`config.mk`:
```
export PLATFORM = asap7
export DESIGN_NAME = ctrl_proc_flat
export DESIGN_NICKNAME = d
export VERILOG_FILES = /design/src/rtl/ctrl_proc_if.sv /design/src/rtl/ctrl_proc.sv /design/src/flat_wrapper.sv
export SDC_FILE = /design/constraint.sdc
export NUM_CORES = 1
export LEC_CHECK = 0
export ABC_AREA = 1
export BUFFER_PORTS_ARGS = -buffer_cell BUFx4_ASAP7_75t_R
export CAP_MARGIN = 0
export CORE_ASPECT_RATIO = 1.25
export CORE_MARGIN = 1
export CORE_UTILIZATION = 60
export CORNER = BC
export DETAILED_ROUTE_END_ITERATION = 16
export PLACE_DENSITY = 0.88
export SETUP_SLACK_MARGIN = 5.0
export SLEW_MARGIN = 15
export SYNTH_ARGS = -nofsm -noshare
export SYNTH_HDL_FRONTEND = slang
export SYNTH_SLANG_ARGS = --single-unit
```
`constraint.sdc`:
```
# times in ps, capacitances in fF
create_clock -name clock -period 270 [get_ports clock]
set_input_delay 54 -clock clock [delete_from_list [all_inputs] [get_ports clock]]
set_output_delay 54 -clock clock [all_outputs]
set_load 0.5 [all_outputs]
```
`src/rtl/ctrl_proc_if.sv`:
```
// Command and result handshake bundle between a requester and the ctrl_proc sequencer.
interface ctrl_proc_if #(
  parameter int unsigned DATA_W = 4,
  parameter int unsigned RES_W  = 5
);
  logic              cmd_valid;
  logic              cmd_ready;
  logic [1:0]        cmd_code;
  logic [DATA_W-1:0] cmd_data;
  logic              res_valid;
  logic              res_ready;
  logic [RES_W-1:0]  res_data;
  logic [3:0]        res_count;

  modport master (
    output cmd_valid, cmd_code, cmd_data, res_ready,
    input  cmd_ready, res_valid, res_data, res_count
  );

  modport slave (
    input  cmd_valid, cmd_code, cmd_data, res_ready,
    output cmd_ready, res_valid, res_data, res_count
  );
endinterface

```
`src/rtl/ctrl_proc.sv`:
```
// Command sequencer for the accumulator datapath: buffers ADD/SUB/CLR/END commands,
// issues one datapath op per cycle and reports the accumulated result on END.
module ctrl_proc #(
  parameter int unsigned DEPTH  = 4,
  parameter int unsigned DATA_W = 4,
  parameter int unsigned RES_W  = 5
) (
  input  logic              clock,
  input  logic              rst_n,
  ctrl_proc_if.slave        bus,
  output logic [DATA_W-1:0] dp_d_in,
  output logic              dp_capture,
  output logic [1:0]        dp_op,
  output logic              dp_clear,
  input  logic [RES_W-1:0]  dp_result,
  output logic              busy
);
  localparam int unsigned PTR_W = (DEPTH > 1) ? $clog2(DEPTH) : 1;
  localparam int unsigned CNT_W = PTR_W + 1;
  localparam int unsigned OPS_W = 4;

  localparam logic [1:0] CODE_ADD = 2'b00;
  localparam logic [1:0] CODE_SUB = 2'b01;
  localparam logic [1:0] CODE_CLR = 2'b10;
  localparam logic [1:0] CODE_END = 2'b11;
  localparam logic [1:0] OP_ADD   = 2'b00;
  localparam logic [1:0] OP_SUB   = 2'b10;

  typedef struct packed {
    logic [1:0]        code;
    logic [DATA_W-1:0] data;
  } cmd_t;

  typedef enum logic [1:0] {RUN, WAIT, REPORT} state_t;

  cmd_t             mem [DEPTH];
  logic [PTR_W-1:0] wr_ptr;
  logic [PTR_W-1:0] rd_ptr;
  logic [CNT_W-1:0] count;
  logic             full;
  logic             empty;
  logic             push;
  logic             pop;
  cmd_t             head;

  state_t           state;
  logic [OPS_W-1:0] op_cnt;
  logic             res_valid_q;
  logic [RES_W-1:0] res_data_q;
  logic [3:0]       res_count_q;

  assign full  = (count == CNT_W'(DEPTH));
  assign empty = (count == '0);
  assign push  = bus.cmd_valid && !full;
  assign pop   = (state == RUN) && !empty;
  assign head  = mem[rd_ptr];

  assign bus.cmd_ready = !full;
  assign bus.res_valid = res_valid_q;
  assign bus.res_data  = res_data_q;
  assign bus.res_count = res_count_q;
  assign busy          = (state != RUN) || !empty;

  // Command storage; contents need no reset since occupancy gates every read.
  always_ff @(posedge clock) begin
    if (push) begin
      mem[wr_ptr] <= cmd_t'({bus.cmd_code, bus.cmd_data});
    end
  end

  always_ff @(posedge clock) begin
    if (!rst_n) begin
      wr_ptr <= '0;
      rd_ptr <= '0;
      count  <= '0;
    end else begin
      if (push) wr_ptr <= wr_ptr + PTR_W'(1);
      if (pop)  rd_ptr <= rd_ptr + PTR_W'(1);
      case ({push, pop})
        2'b10:   count <= count + CNT_W'(1);
        2'b01:   count <= count - CNT_W'(1);
        default: count <= count;
      endcase
    end
  end

  // Sequencer: capture/clear pulses last one cycle; op and operand hold when idle.
  always_ff @(posedge clock) begin
    if (!rst_n) begin
      state       <= RUN;
      op_cnt      <= '0;
      dp_d_in     <= '0;
      dp_capture  <= 1'b0;
      dp_op       <= '0;
      dp_clear    <= 1'b0;
      res_valid_q <= 1'b0;
      res_data_q  <= '0;
      res_count_q <= '0;
    end else begin
      dp_capture <= 1'b0;
      dp_clear   <= 1'b0;
      case (state)
        RUN: begin
          if (!empty) begin
            case (head.code)
              CODE_ADD, CODE_SUB: begin
                dp_capture <= 1'b1;
                dp_op      <= (head.code == CODE_SUB) ? OP_SUB : OP_ADD;
                dp_d_in    <= head.data;
                op_cnt     <= (op_cnt == '1) ? op_cnt : op_cnt + OPS_W'(1);
              end
              CODE_CLR: begin
                dp_clear <= 1'b1;
                op_cnt   <= '0;
              end
              CODE_END: state <= WAIT;
              default:  state <= RUN;
            endcase
          end
        end
        // One spare cycle lets the final capture/clear settle into dp_result.
        WAIT: begin
          res_data_q  <= dp_result;
          res_count_q <= op_cnt;
          res_valid_q <= 1'b1;
          state       <= REPORT;
        end
        REPORT: begin
          if (bus.res_ready) begin
            res_valid_q <= 1'b0;
            op_cnt      <= '0;
            state       <= RUN;
          end
        end
        default: state <= RUN;
      endcase
    end
  end
endmodule
```
`src/flat_wrapper.sv`:
```
// flat-port wrapper written by rule: the top's interface ports become plain ports
module ctrl_proc_flat 
#(
  parameter int unsigned DEPTH  = 4,
  parameter int unsigned DATA_W = 4,
  parameter int unsigned RES_W  = 5
)
  (clock, rst_n, dp_d_in, dp_capture, dp_op, dp_clear, dp_result, busy, bus_cmd_valid, bus_cmd_code, bus_cmd_data, bus_res_ready, bus_cmd_ready, bus_res_valid, bus_res_data, bus_res_count);
  ctrl_proc_if #(.DATA_W(DATA_W), .RES_W(RES_W)) bus_i ();
  input  logic clock;
  input  logic rst_n;
  output logic [DATA_W-1:0] dp_d_in;
  output logic dp_capture;
  output logic [1:0] dp_op;
  output logic dp_clear;
  input  logic [RES_W-1:0] dp_result;
  output logic busy;
  input wire logic [$bits(bus_i.cmd_valid)-1:0] bus_cmd_valid;
  input wire logic [$bits(bus_i.cmd_code)-1:0] bus_cmd_code;
  input wire logic [$bits(bus_i.cmd_data)-1:0] bus_cmd_data;
  input wire logic [$bits(bus_i.res_ready)-1:0] bus_res_ready;
  output wire logic [$bits(bus_i.cmd_ready)-1:0] bus_cmd_ready;
  output wire logic [$bits(bus_i.res_valid)-1:0] bus_res_valid;
  output wire logic [$bits(bus_i.res_data)-1:0] bus_res_data;
  output wire logic [$bits(bus_i.res_count)-1:0] bus_res_count;
  assign bus_i.cmd_valid = bus_cmd_valid;
  assign bus_i.cmd_code = bus_cmd_code;
  assign bus_i.cmd_data = bus_cmd_data;
  assign bus_i.res_ready = bus_res_ready;
  assign bus_cmd_ready = bus_i.cmd_ready;
  assign bus_res_valid = bus_i.res_valid;
  assign bus_res_data = bus_i.res_data;
  assign bus_res_count = bus_i.res_count;
  ctrl_proc #(.DEPTH(DEPTH), .DATA_W(DATA_W), .RES_W(RES_W)) u_core (.clock(clock), .rst_n(rst_n), .bus(bus_i), .dp_d_in(dp_d_in), .dp_capture(dp_capture), .dp_op(dp_op), .dp_clear(dp_clear), .dp_result(dp_result), .busy(busy));
endmodule
```
==> results of run 1 <==
==> sequential cells by signal, summed over array words and instances, names as in the netlist, named ones only <==
signal                count
u_core.bus.res_count      4
u_core.bus.res_data       5
u_core.bus.res_valid      1
u_core.count              3
u_core.dp_capture         1
u_core.dp_clear           1
u_core.dp_d_in            4
u_core.dp_op              1
u_core.mem               24
u_core.op_cnt             4
u_core.rd_ptr             2
u_core.state              2
u_core.wr_ptr             2
==> kinds of logic after synthesis <==
family                    synth area share
DFF                                  0.417
AOI/OAI and AO/OA                    0.245
buffers and inverters               0.0904
xor gates and xnor gates           0.00818
other                              0.00112
and+or+nand+nor                      0.238
==> critical path: cells and delay by family, from the launching register on <==
kind          cells  cell delay [ps]
buf+inv           1               16
flops             1               51
simple gates      3               52
==> how the worst max path moves through the flow <==
stage / start / to / slack, ps / cells past startpoint
after floorplan: flop / u_core.op_cnt[0] / 88 / 7
after global placement: flop / u_core.dp_d_in[1] / 62 / 6
after detailed placement: flop / u_core.dp_d_in[1] / 55 / 6
after CTS: u_core.state[0] / busy / 51 / 4
after global routing: flop / u_core.dp_d_in[1] / 43 / 6
final: u_core.state[0] / busy / 50 / 4
==> synth_stat cells, types with 2 or more instances <==
master,count
INVx8,2
NAND2x1,27
OA21x2,33
XOR2x2,2
BUFx6f,2
OAI21x1,10
BUFx12f,2
AOI221x1,3
AO21x1,23
NOR2x1,42
NOR3x1,2
DFFHQNx1,56
AOI21x1,12
BUFx2,6
NOR2x2,3
BUFx3,2
AND2x4,3
AND2x2,5
AND3x1,7
NAND2x2,3
INVx1,40
AO21x2,5
==> power breakdown <==
| group | switching, W | leakage [nW] | internal, W |
|---|---|---|---|
| Clock | 0.000109 | 0.625 | 0.0000588 |
| Sequential | 0.0000758 | 8.80 | 0.000471 |
| Combinational | 0.000324 | 17.7 | 0.000283 |
| Total | 0.000509 | 27.1 | 0.000813 |
==> metrics by stage <==
stage	util	setup slack, ps	cells	power (W)	instance area (um2)
after global routing	0.687	43.3	398	0.00137	44.0
final	0.687	50.3	398	0.00132	44.0
after detailed placement	0.674	55.0	390	0.00117	43.2
after global placement	0.674	61.7	390	0.00116	43.2
after floorplan	-	88.0	302	0.00109	39.2
after CTS	0.687	51.2	398	0.00133	44.0
==> per-layer routing <==
metal  part of all wire  global-route usage  vias up
M7                    0                   0        -
M6                    0                   0        0
M2                 0.40               0.157     1262
M3                 0.51               0.160       90
M5                0.019              0.0179        0
M4                0.061              0.0222       18
M1                    -                   -     1023
==> final cells by class <==
class / instances / area [um2]
Timing Repair Buffer: 34 / 3.46
Tap cell: 66 / 1.92
Multi-Input combinational cell: 190 / 19.3
Fill cell: 351 / 20.0
Tie cell: 1 / 0.0437
Clock buffer: 6 / 0.598
Inverter: 43 / 2.11
Clock inverter: 2 / 0.219
Sequential cell: 56 / 16.3
==> layout by cell type, fill, tap and decap left out, drive strengths merged, types with 2 or more instances in the layout <==
master / netlist / routed
AND2: 8 / 8
AND3: 7 / 7
AND4: 2 / 2
AO21: 28 / 28
AOI21: 12 / 12
AOI221: 3 / 3
BUF: 12 / 40
DFFHQN: 56 / 56
INV: 43 / 45
NAND2: 30 / 30
NOR2: 45 / 45
NOR3: 2 / 2
OA21: 33 / 33
OAI21: 10 / 10
OR2: 2 / 2
XOR2: 2 / 2
==> metrics.txt, run 1 <==
Yosys reg bits=56; M3 WL post-DR=294 um; Hold Crit Class=in -> reg; Hold-fix buffers, CTS=0; drt pass-1 iters=2; n_diodes=0; crit path DAT=166 ps; syn_area_per_cell=0.130 um2; yosys warns=1; worst hold path endpoint=u_core.bus.res_data[2]; WHS Path Cells=2; Worst-path clk slew=43 ps; Tmin final=220 ps; GRT overflow=0; Synth async-reset ratio=0; CTS tree=done; Post-CTS Resized=0; Vert. Die Dim=11.0 um; Yosys cell types=34; clock latency on the worst-skew pair=47 ps; gp weighted congestion=0.508; Max stage delay on crit path=51 ps; WHS=22.2 ps; Max Cap Viol=0; pwr dens=30100 mW/mm2; sequential area share after synthesis=0.417; crit path cell chain=AND2x2 -> NAND2x1 -> OR2x2 -> BUFx4; crit path kind=reg -> out; status=completed; Worst VDD drop=6.79 mV; Synth top area share=0.417; Synth area leader=DFFHQNx1; M2 Wirelength=232 um; CTS Root Cell=BUFx2; clock skew=6.78 ps; total negative slack=0 ps; Post-DRT Antenna Nets=0; row cnt=33; IO buf count=33; core footprint=64.0 um2; DRC=0; Worst EP required=216 ps; die footprint=102 um2; Final Max Tran Viols=0; I/O pin count=35; Inserted Clock Buffers=5; area grow syn2layout=12.2%; Final period util=0.814; Post-Synthesis Cells=302; Setup crit start kind=flop; Worst Reg-to-Reg Cells=6; deepest clock path buffer count=2; die width=9.23 um; number of vias in the routed layout=2393; Fin. Hold Viols=0; CP Max Fanout=4; fraction of layout cells with a size suffix above 1=0.313; largest net degree at the start of global routing=20; Leakage=27.1 nW; Initial Util=0.613; final setup vio count=0; Fmax achieved=4550 MHz; WL M4=35 um; DP HPWL=446 um; worst reg2reg path endpoint=u_core.dp_d_in[0]; routed vias/inst=6.01; Max-slew headroom=0.732; # Post-CTS Setup Buffers=0; syn nets=317; drt initial violations=38; final net count=346; WL/cell=1.44 um; GRT Total Usage=0.0740; Synth area leaders=DFFHQNx1, NOR2x1, OA21x2; vias in the first global route=2290; Slew @ Worst Pin=85.8 ps; clock sink total=56; RSZ-0062 raised after global routing=false; H-Tree Depth=2; first-pass GRT wire length=1010 um; WL final=573 um; hold_sp=dp_result[2]; Slowest-stage cell, CP=DFFHQNx1; r2r setup slk=51 ps; Post-Syn Area=39.2 um2; Worst Setup End Kind=output pin; Synth Flop Type=DFFHQNx1
No activity file was read; power rests on OpenSTA's default activity.
==> inputs of run 2 (changes only) <==
--- a/config.mk
+++ b/config.mk
@@ -10,10 +10,10 @@
 export CAP_MARGIN = 0
 export CORE_ASPECT_RATIO = 1.25
 export CORE_MARGIN = 1
-export CORE_UTILIZATION = 60
+export CORE_UTILIZATION = 58
 export CORNER = BC
 export DETAILED_ROUTE_END_ITERATION = 16
-export PLACE_DENSITY = 0.88
+export PLACE_DENSITY = 0.86
 export SETUP_SLACK_MARGIN = 5.0
 export SLEW_MARGIN = 15
 export SYNTH_ARGS = -nofsm -noshare
==> constraint.sdc (replaced) <==
# times in ps, capacitances in fF
create_clock -name clock -period 208 [get_ports clock]
set_input_delay 41.6 -clock clock [delete_from_list [all_inputs] [get_ports clock]]
set_output_delay 41.6 -clock clock [all_outputs]
set_load 0.5 [all_outputs]
==> run 2 against run 1 <==
Net effect:
- sequential power increased by 27%
- design area is 2.6% higher
- flip-flop and latch count is the same
- clock skew is 2.1 ps lower
- non-clock buffer count grew 11
- utilization is 0.71 points higher
- first-iteration DRC count shrank 50%
- cell count up 2.8%
- worst hold slack worse by 7.3 ps
- total power up 34%
- critical path type unchanged
- via count increased by 3.9%
==> metrics.txt, run 2 (synthesis gave the netlist of run 1 again) <==
status=completed (unchanged); number of vias in the routed layout=2487 (was 2393); commonest non-fill, non-tap cell in the layout=DFFHQNx1 (unchanged); n_diodes=0 (unchanged); vias in the first global route=2355 (was 2290); gp weighted congestion=0.521 (was 0.508); M3 Use GR=0.155 (was 0.160); DRC=0 (unchanged); WL final=581 um (was 573 um); crit path DAT=155 ps (was 166 ps); crit path cell chain=AND2x4 -> NAND2x2 -> OR2x2 -> BUFx4 (was AND2x2 -> NAND2x1 -> OR2x2 -> BUFx4); Hold Crit Class=in -> reg (unchanged); Hold-fix buffers, CTS=0 (unchanged); Fin. Hold Viols=0 (unchanged); routed vias/inst=6.08 (was 6.01); first-pass GRT wire length=1000 um (was 1010 um); H-Tree Depth=2 (unchanged); Worst Reg-to-Reg Cells=7 (was 6); largest net degree at the start of global routing=20 (unchanged); RSZ-0062 raised after global routing=false (unchanged); Final Max Tran Viols=0 (unchanged); drt initial violations=19 (was 38); Final period util=0.945; CTS Root Cell=BUFx2 (unchanged); Worst Path Buf+Inv=1 (unchanged); Worst EP required=166 ps (was 216 ps); I/O pin count=35 (unchanged); Vert. Die Dim=11.2 um (was 11.0 um); fraction of layout cells with a size suffix above 1=0.341 (was 0.313); drt pass-1 iters=2 (unchanged); Slowest-stage cell, CP=DFFHQNx1 (unchanged); row cnt=33 (unchanged); Inserted Clock Buffers=5 (unchanged); most frequent cells in the layout=DFFHQNx1, NOR2x1, INVx1 (unchanged); final net count=357 (was 346); Final Core Density=0.694 (was 0.687); Max-slew headroom=0.741 (was 0.732); clock sink total=56 (unchanged); Setup crit start kind=flop (unchanged); M4 GRT Util=0.0211 (was 0.0222); Max stage delay on crit path=50 ps (was 51 ps); Slew @ Worst Pin=82.9 ps (was 85.8 ps); max reg flops=24 (unchanged); die width=9.35 um (was 9.23 um); Crit path depth=4 (unchanged); WHS Path Cells=2 (unchanged); deepest clock path buffer count=2 (unchanged); Leakage=28.4 nW (was 27.1 nW); pwr dens=39100 mW/mm2 (was 30100 mW/mm2); clock latency on the worst-skew pair=43 ps (was 47 ps); Reg with most FFs=u_core.mem (unchanged); Initial Util=0.604 (was 0.613); WL/cell=1.42 um (was 1.44 um); IO buf count=33 (unchanged); area grow syn2layout=15.0% (was 12.2%); cell family with most CP delay=flip-flops (was simple AND/OR/NAND/NOR gates); final setup vio count=0 (unchanged); crit path kind=reg -> out (unchanged); total negative slack=0 ps (unchanged); final setup margin=11.5 ps (was 50.3 ps); GRT overflow=0 (unchanged); Fmax achieved=5090 MHz; Worst-path clk slew=36 ps (was 43 ps); GRT Total Usage=0.0724 (was 0.0740); dpl ws=9.47 ps (was 55.0 ps); Max Cap Viol=0 (unchanged); core footprint=65.0 um2 (was 64.0 um2); GR Layer Usage M2=0.152 (was 0.157); Worst VDD drop=7.35 mV (was 6.79 mV); Worst Setup End Kind=output pin (unchanged); Top Usage Layer GRT=M3 (unchanged); DP HPWL=443 um (was 446 um); clock skew=4.64 ps (was 6.78 ps); CP Max Fanout=4 (unchanged); CTS tree=done (unchanged); die footprint=105 um2 (was 102 um2); Tmin final=196 ps; Post-DRT Antenna Nets=0 (unchanged)
-- run 2: worst reg2reg max path, delay by kind of cell, from the launching register on --
| family | cells | stage delay [ps] |
|---|---|---|
| AOI/OAI and AO/OA | 3 | 68 |
| buffers and inverters | 1 | 12 |
| DFF | 1 | 49 |
| and+or+nand+nor | 3 | 54 |
-- run 2: what timing repair did --
item,in CTS,in global routing
pin swaps,0,6
setup endpoints to repair,1,9
gates cloned,0,0
resized for setup,0,2
setup buffers,2,7
-- run 2: stage by stage --
step | hold slack, ps | total power, W | cells | cell area (um2)
floorplan | 35.1 | 0.00141 | 302 | 39.2
global placement | 37.9 | 0.00151 | 392 | 43.4
detailed placement | 37.8 | 0.00152 | 392 | 43.4
CTS | 14.2 | 0.00171 | 402 | 44.3
global route | 12.8 | 0.00183 | 409 | 45.1
finish | 14.8 | 0.00177 | 409 | 45.1
-- run 2: worst paths after layout --
| check | startpoint | to | slack [ps] |
|---|---|---|---|
| worst max-delay path | u_core.count[0] | busy | 12 |
| worst min-delay path | dp_result[3] | u_core.bus.res_data[3] | 15 |
| worst max register to register | u_core.count[1] | u_core.op_cnt[3] | 13 |
| worst min register to register | u_core.dp_d_in[3] | u_core.dp_d_in[3] | 38 |
-- run 2: per-layer routing --
layer | vias up | part of all wire | routed length, um
M4 | 19 | 0.064 | 37
M2 | 1337 | 0.40 | 234
M7 | - | 0 | 0
M6 | 0 | 0 | 0
M3 | 86 | 0.51 | 296
M5 | 0 | 0.022 | 13
M1 | 1045 | - | -
-- run 2: final cells by class --
type	count	area, um2
clock buffers	7	0.671
clock inverters	1	0.0729
fillers	347	19.9
inverters	43	2.11
multi-input cells	190	19.4
flip-flops and latches	56	16.3
well taps	66	1.92
tie cells	1	0.0437
repair buffers	45	4.53
-- run 2: power by group --
part           switching [W]  total [W]  internal, W  leakage [nW]
clock network       0.000127   0.000202    0.0000750         0.538
logic               0.000453   0.000869     0.000417          19.0
registers          0.0000820   0.000693     0.000611          8.80
==> inputs of run 3 (changes only) <==
--- a/config.mk
+++ b/config.mk
@@ -8,7 +8,6 @@
 export ABC_AREA = 1
 export BUFFER_PORTS_ARGS = -buffer_cell BUFx4_ASAP7_75t_R
 export CAP_MARGIN = 0
-export CORE_ASPECT_RATIO = 1.25
 export CORE_MARGIN = 1
 export CORE_UTILIZATION = 58
 export CORNER = BC
==> run 3 against run 2 <==
Net effect:
- clock skew shrank 0.57 ps
- design area fell by 0.74%
- fmax hardly changed
- utilization fell by 1.7 points
- via count fell by 2.1%
- critical path depth is 4 higher
- register-to-register slack got worse by 2 ps
- sequential share of layout area is 0.27 points higher
- setup slack got worse by 0.075 ps
- die area fell by 0.19%
- non-clock buffer count down 4
- combinational power shrank 3.3%
- largest cell class unchanged
==> metrics.txt, run 3 (synthesis gave the netlist of run 1 again) <==
Slew @ Worst Pin=87.8 ps (was 82.9 ps); row cnt=30 (was 33); DP HPWL=464 um (was 443 um); dpl ws=11.2 ps (was 9.47 ps); area grow syn2layout=14.2% (was 15.0%); GRT Total Usage=0.0745 (was 0.0724); crit path cell chain=BUFx6f -> INVx8 -> NOR2x1 -> OAI22x1 -> NOR2x2 -> OAI21x1 -> NAND2x1 -> AOI21x1 (was AND2x4 -> NAND2x2 -> OR2x2 -> BUFx4); gp weighted congestion=0.525 (was 0.521); die width=10.2 um (was 9.35 um); fin cells=399 (was 409); clock latency on the worst-skew pair=43 ps (about the same); worst reg2reg path endpoint=u_core.op_cnt[2] (was u_core.op_cnt[3]); Max Cap Viol=0 (unchanged); final setup vio count=0 (unchanged); CP Max Fanout=16 (was 4); most frequent cells in the layout=DFFHQNx1, NOR2x1, INVx1 (unchanged); commonest non-fill, non-tap cell in the layout=DFFHQNx1 (unchanged); Final Max Tran Viols=0 (unchanged); max reg flops=24 (unchanged); Post-Place Cells=388 (was 392); Top Usage Layer GRT=M2 (was M3); Hold-fix buffers, CTS=0 (unchanged); Worst VDD drop=8.92 mV (was 7.35 mV); crit path kind=reg -> reg (was reg -> out); Vert. Die Dim=10.2 um (was 11.2 um); status=completed (unchanged); Slowest-stage cell, CP=DFFHQNx1 (unchanged); final setup margin=11.4 ps (was 11.5 ps); die footprint=104 um2 (was 105 um2); routed vias/inst=6.10 (was 6.08); Worst-path clk slew=37 ps (was 36 ps); Worst Reg-to-Reg Cells=8 (was 7); clock skew=4.06 ps (was 4.64 ps); crit path DAT=227 ps (was 155 ps); GRT overflow=0 (unchanged); largest net degree at the start of global routing=19 (was 20); Worst EP required=239 ps (was 166 ps); fraction of layout cells with a size suffix above 1=0.330 (was 0.341); clock sink total=56 (unchanged); H-Tree Depth=2 (unchanged); Setup crit start kind=flop (unchanged); core footprint=66.0 um2 (was 65.0 um2); CTS Root Cell=BUFx2 (unchanged); vias in the first global route=2322 (was 2355); GR Layer Usage M2=0.159 (was 0.152); CTS tree=done (unchanged); final net count=353 (was 357); Setup crit end=u_core.op_cnt[2] (was busy); drt initial violations=40 (was 19); r2r setup slk=11 ps (was 13 ps); RSZ-0062 raised after global routing=true (was false); M3 Use GR=0.156 (was 0.155); IO buf count=33 (unchanged); first-pass GRT wire length=994 um (was 1000 um); Final period util=0.945 (about the same); M4 GRT Util=0.0240 (was 0.0211); Reg with most FFs=u_core.mem (unchanged); WL final=592 um (was 581 um); Initial Util=0.594 (was 0.604); n_diodes=0 (unchanged); Tmin final=197 ps (was 196 ps); number of vias in the routed layout=2434 (was 2487); Multi-input gate area=19.4 um2 (unchanged); Post-DRT Antenna Nets=0 (unchanged); Max stage delay on crit path=43 ps (was 50 ps); area of all sequential standard cells=16.3 um2 (unchanged); total negative slack=0 ps (unchanged); Fin. Hold Viols=0 (unchanged); Fillers=331 (was 347); Hold Crit Class=in -> reg (unchanged); Fmax achieved=5090 MHz (about the same); deepest clock path buffer count=2 (unchanged); drt pass-1 iters=3 (was 2); pwr dens=39700 mW/mm2 (was 39100 mW/mm2); WL/cell=1.48 um (was 1.42 um); Worst Setup End Kind=flop (was output pin); Leakage=28.3 nW (was 28.4 nW); DRC=0 (unchanged); Inserted Clock Buffers=5 (unchanged); Max-slew headroom=0.726 (was 0.741); I/O pin count=35 (unchanged)
run 3: per-stage QoR:
stage	area, um2	hold slack (ps)	total power (W)	utilization
floorplan	39.2	35.1	0.00141	-
global placement	43.4	38.8	0.00152	0.657
detailed placement	43.4	38.5	0.00153	0.657
CTS	44.5	13.6	0.00176	0.673
global route	44.8	11.0	0.00183	0.678
finish	44.8	14.5	0.00178	0.678
run 3: power breakdown:
group	internal [W]	leakage [nW]	switching (W)
combinational	0.000392	18.7	0.000448
sequential	0.000611	8.80	0.0000819
clock	0.000115	0.805	0.000127
run 3: worst min path at each step:
stage,cells after the start,startpoint,end,slack (ps)
final,2,dp_result[4],u_core.bus.res_data[4],15
after global routing,2,dp_result[4],u_core.bus.res_data[4],11
after global placement,1,u_core.dp_d_in[3],u_core.dp_d_in[3],39
after floorplan,1,u_core.dp_d_in[3],u_core.dp_d_in[3],35
after detailed placement,1,u_core.dp_d_in[3],u_core.dp_d_in[3],38
after CTS,2,dp_result[4],u_core.bus.res_data[4],14
run 3: critical path, delay by kind of cell, from the launching register on:
kind                   cells  cell delay, ps
flip-flops                 1              43
AO/OA/AOI/OAI              3              57
buffers and inverters      2              35
AND/OR/NAND/NOR            3              47
run 3: area by class of cell:
cell class	count	area share
Sequential cell	56	0.365
Timing Repair Buffer	41	0.0922
Tie cell	1	0.000977
Tap cell	60	0.0391
Multi-Input combinational cell	190	0.434
Inverter	43	0.0472
Clock buffer	8	0.0221
run 3: layer usage:
layer  vias to the layer above  routed length (um)
M1                        1037                   -
M6                           0                   0
M2                        1284                 237
M4                          24                  33
M7                           -                   0
M3                          89                 302
M5                           0                  18
run 3: what timing repair did:
action / in CTS / in global routing
setup endpoints to repair: 1 / 5
setup buffers: 1 / 2
pin swaps: 0 / 1
resized for setup: 0 / 2
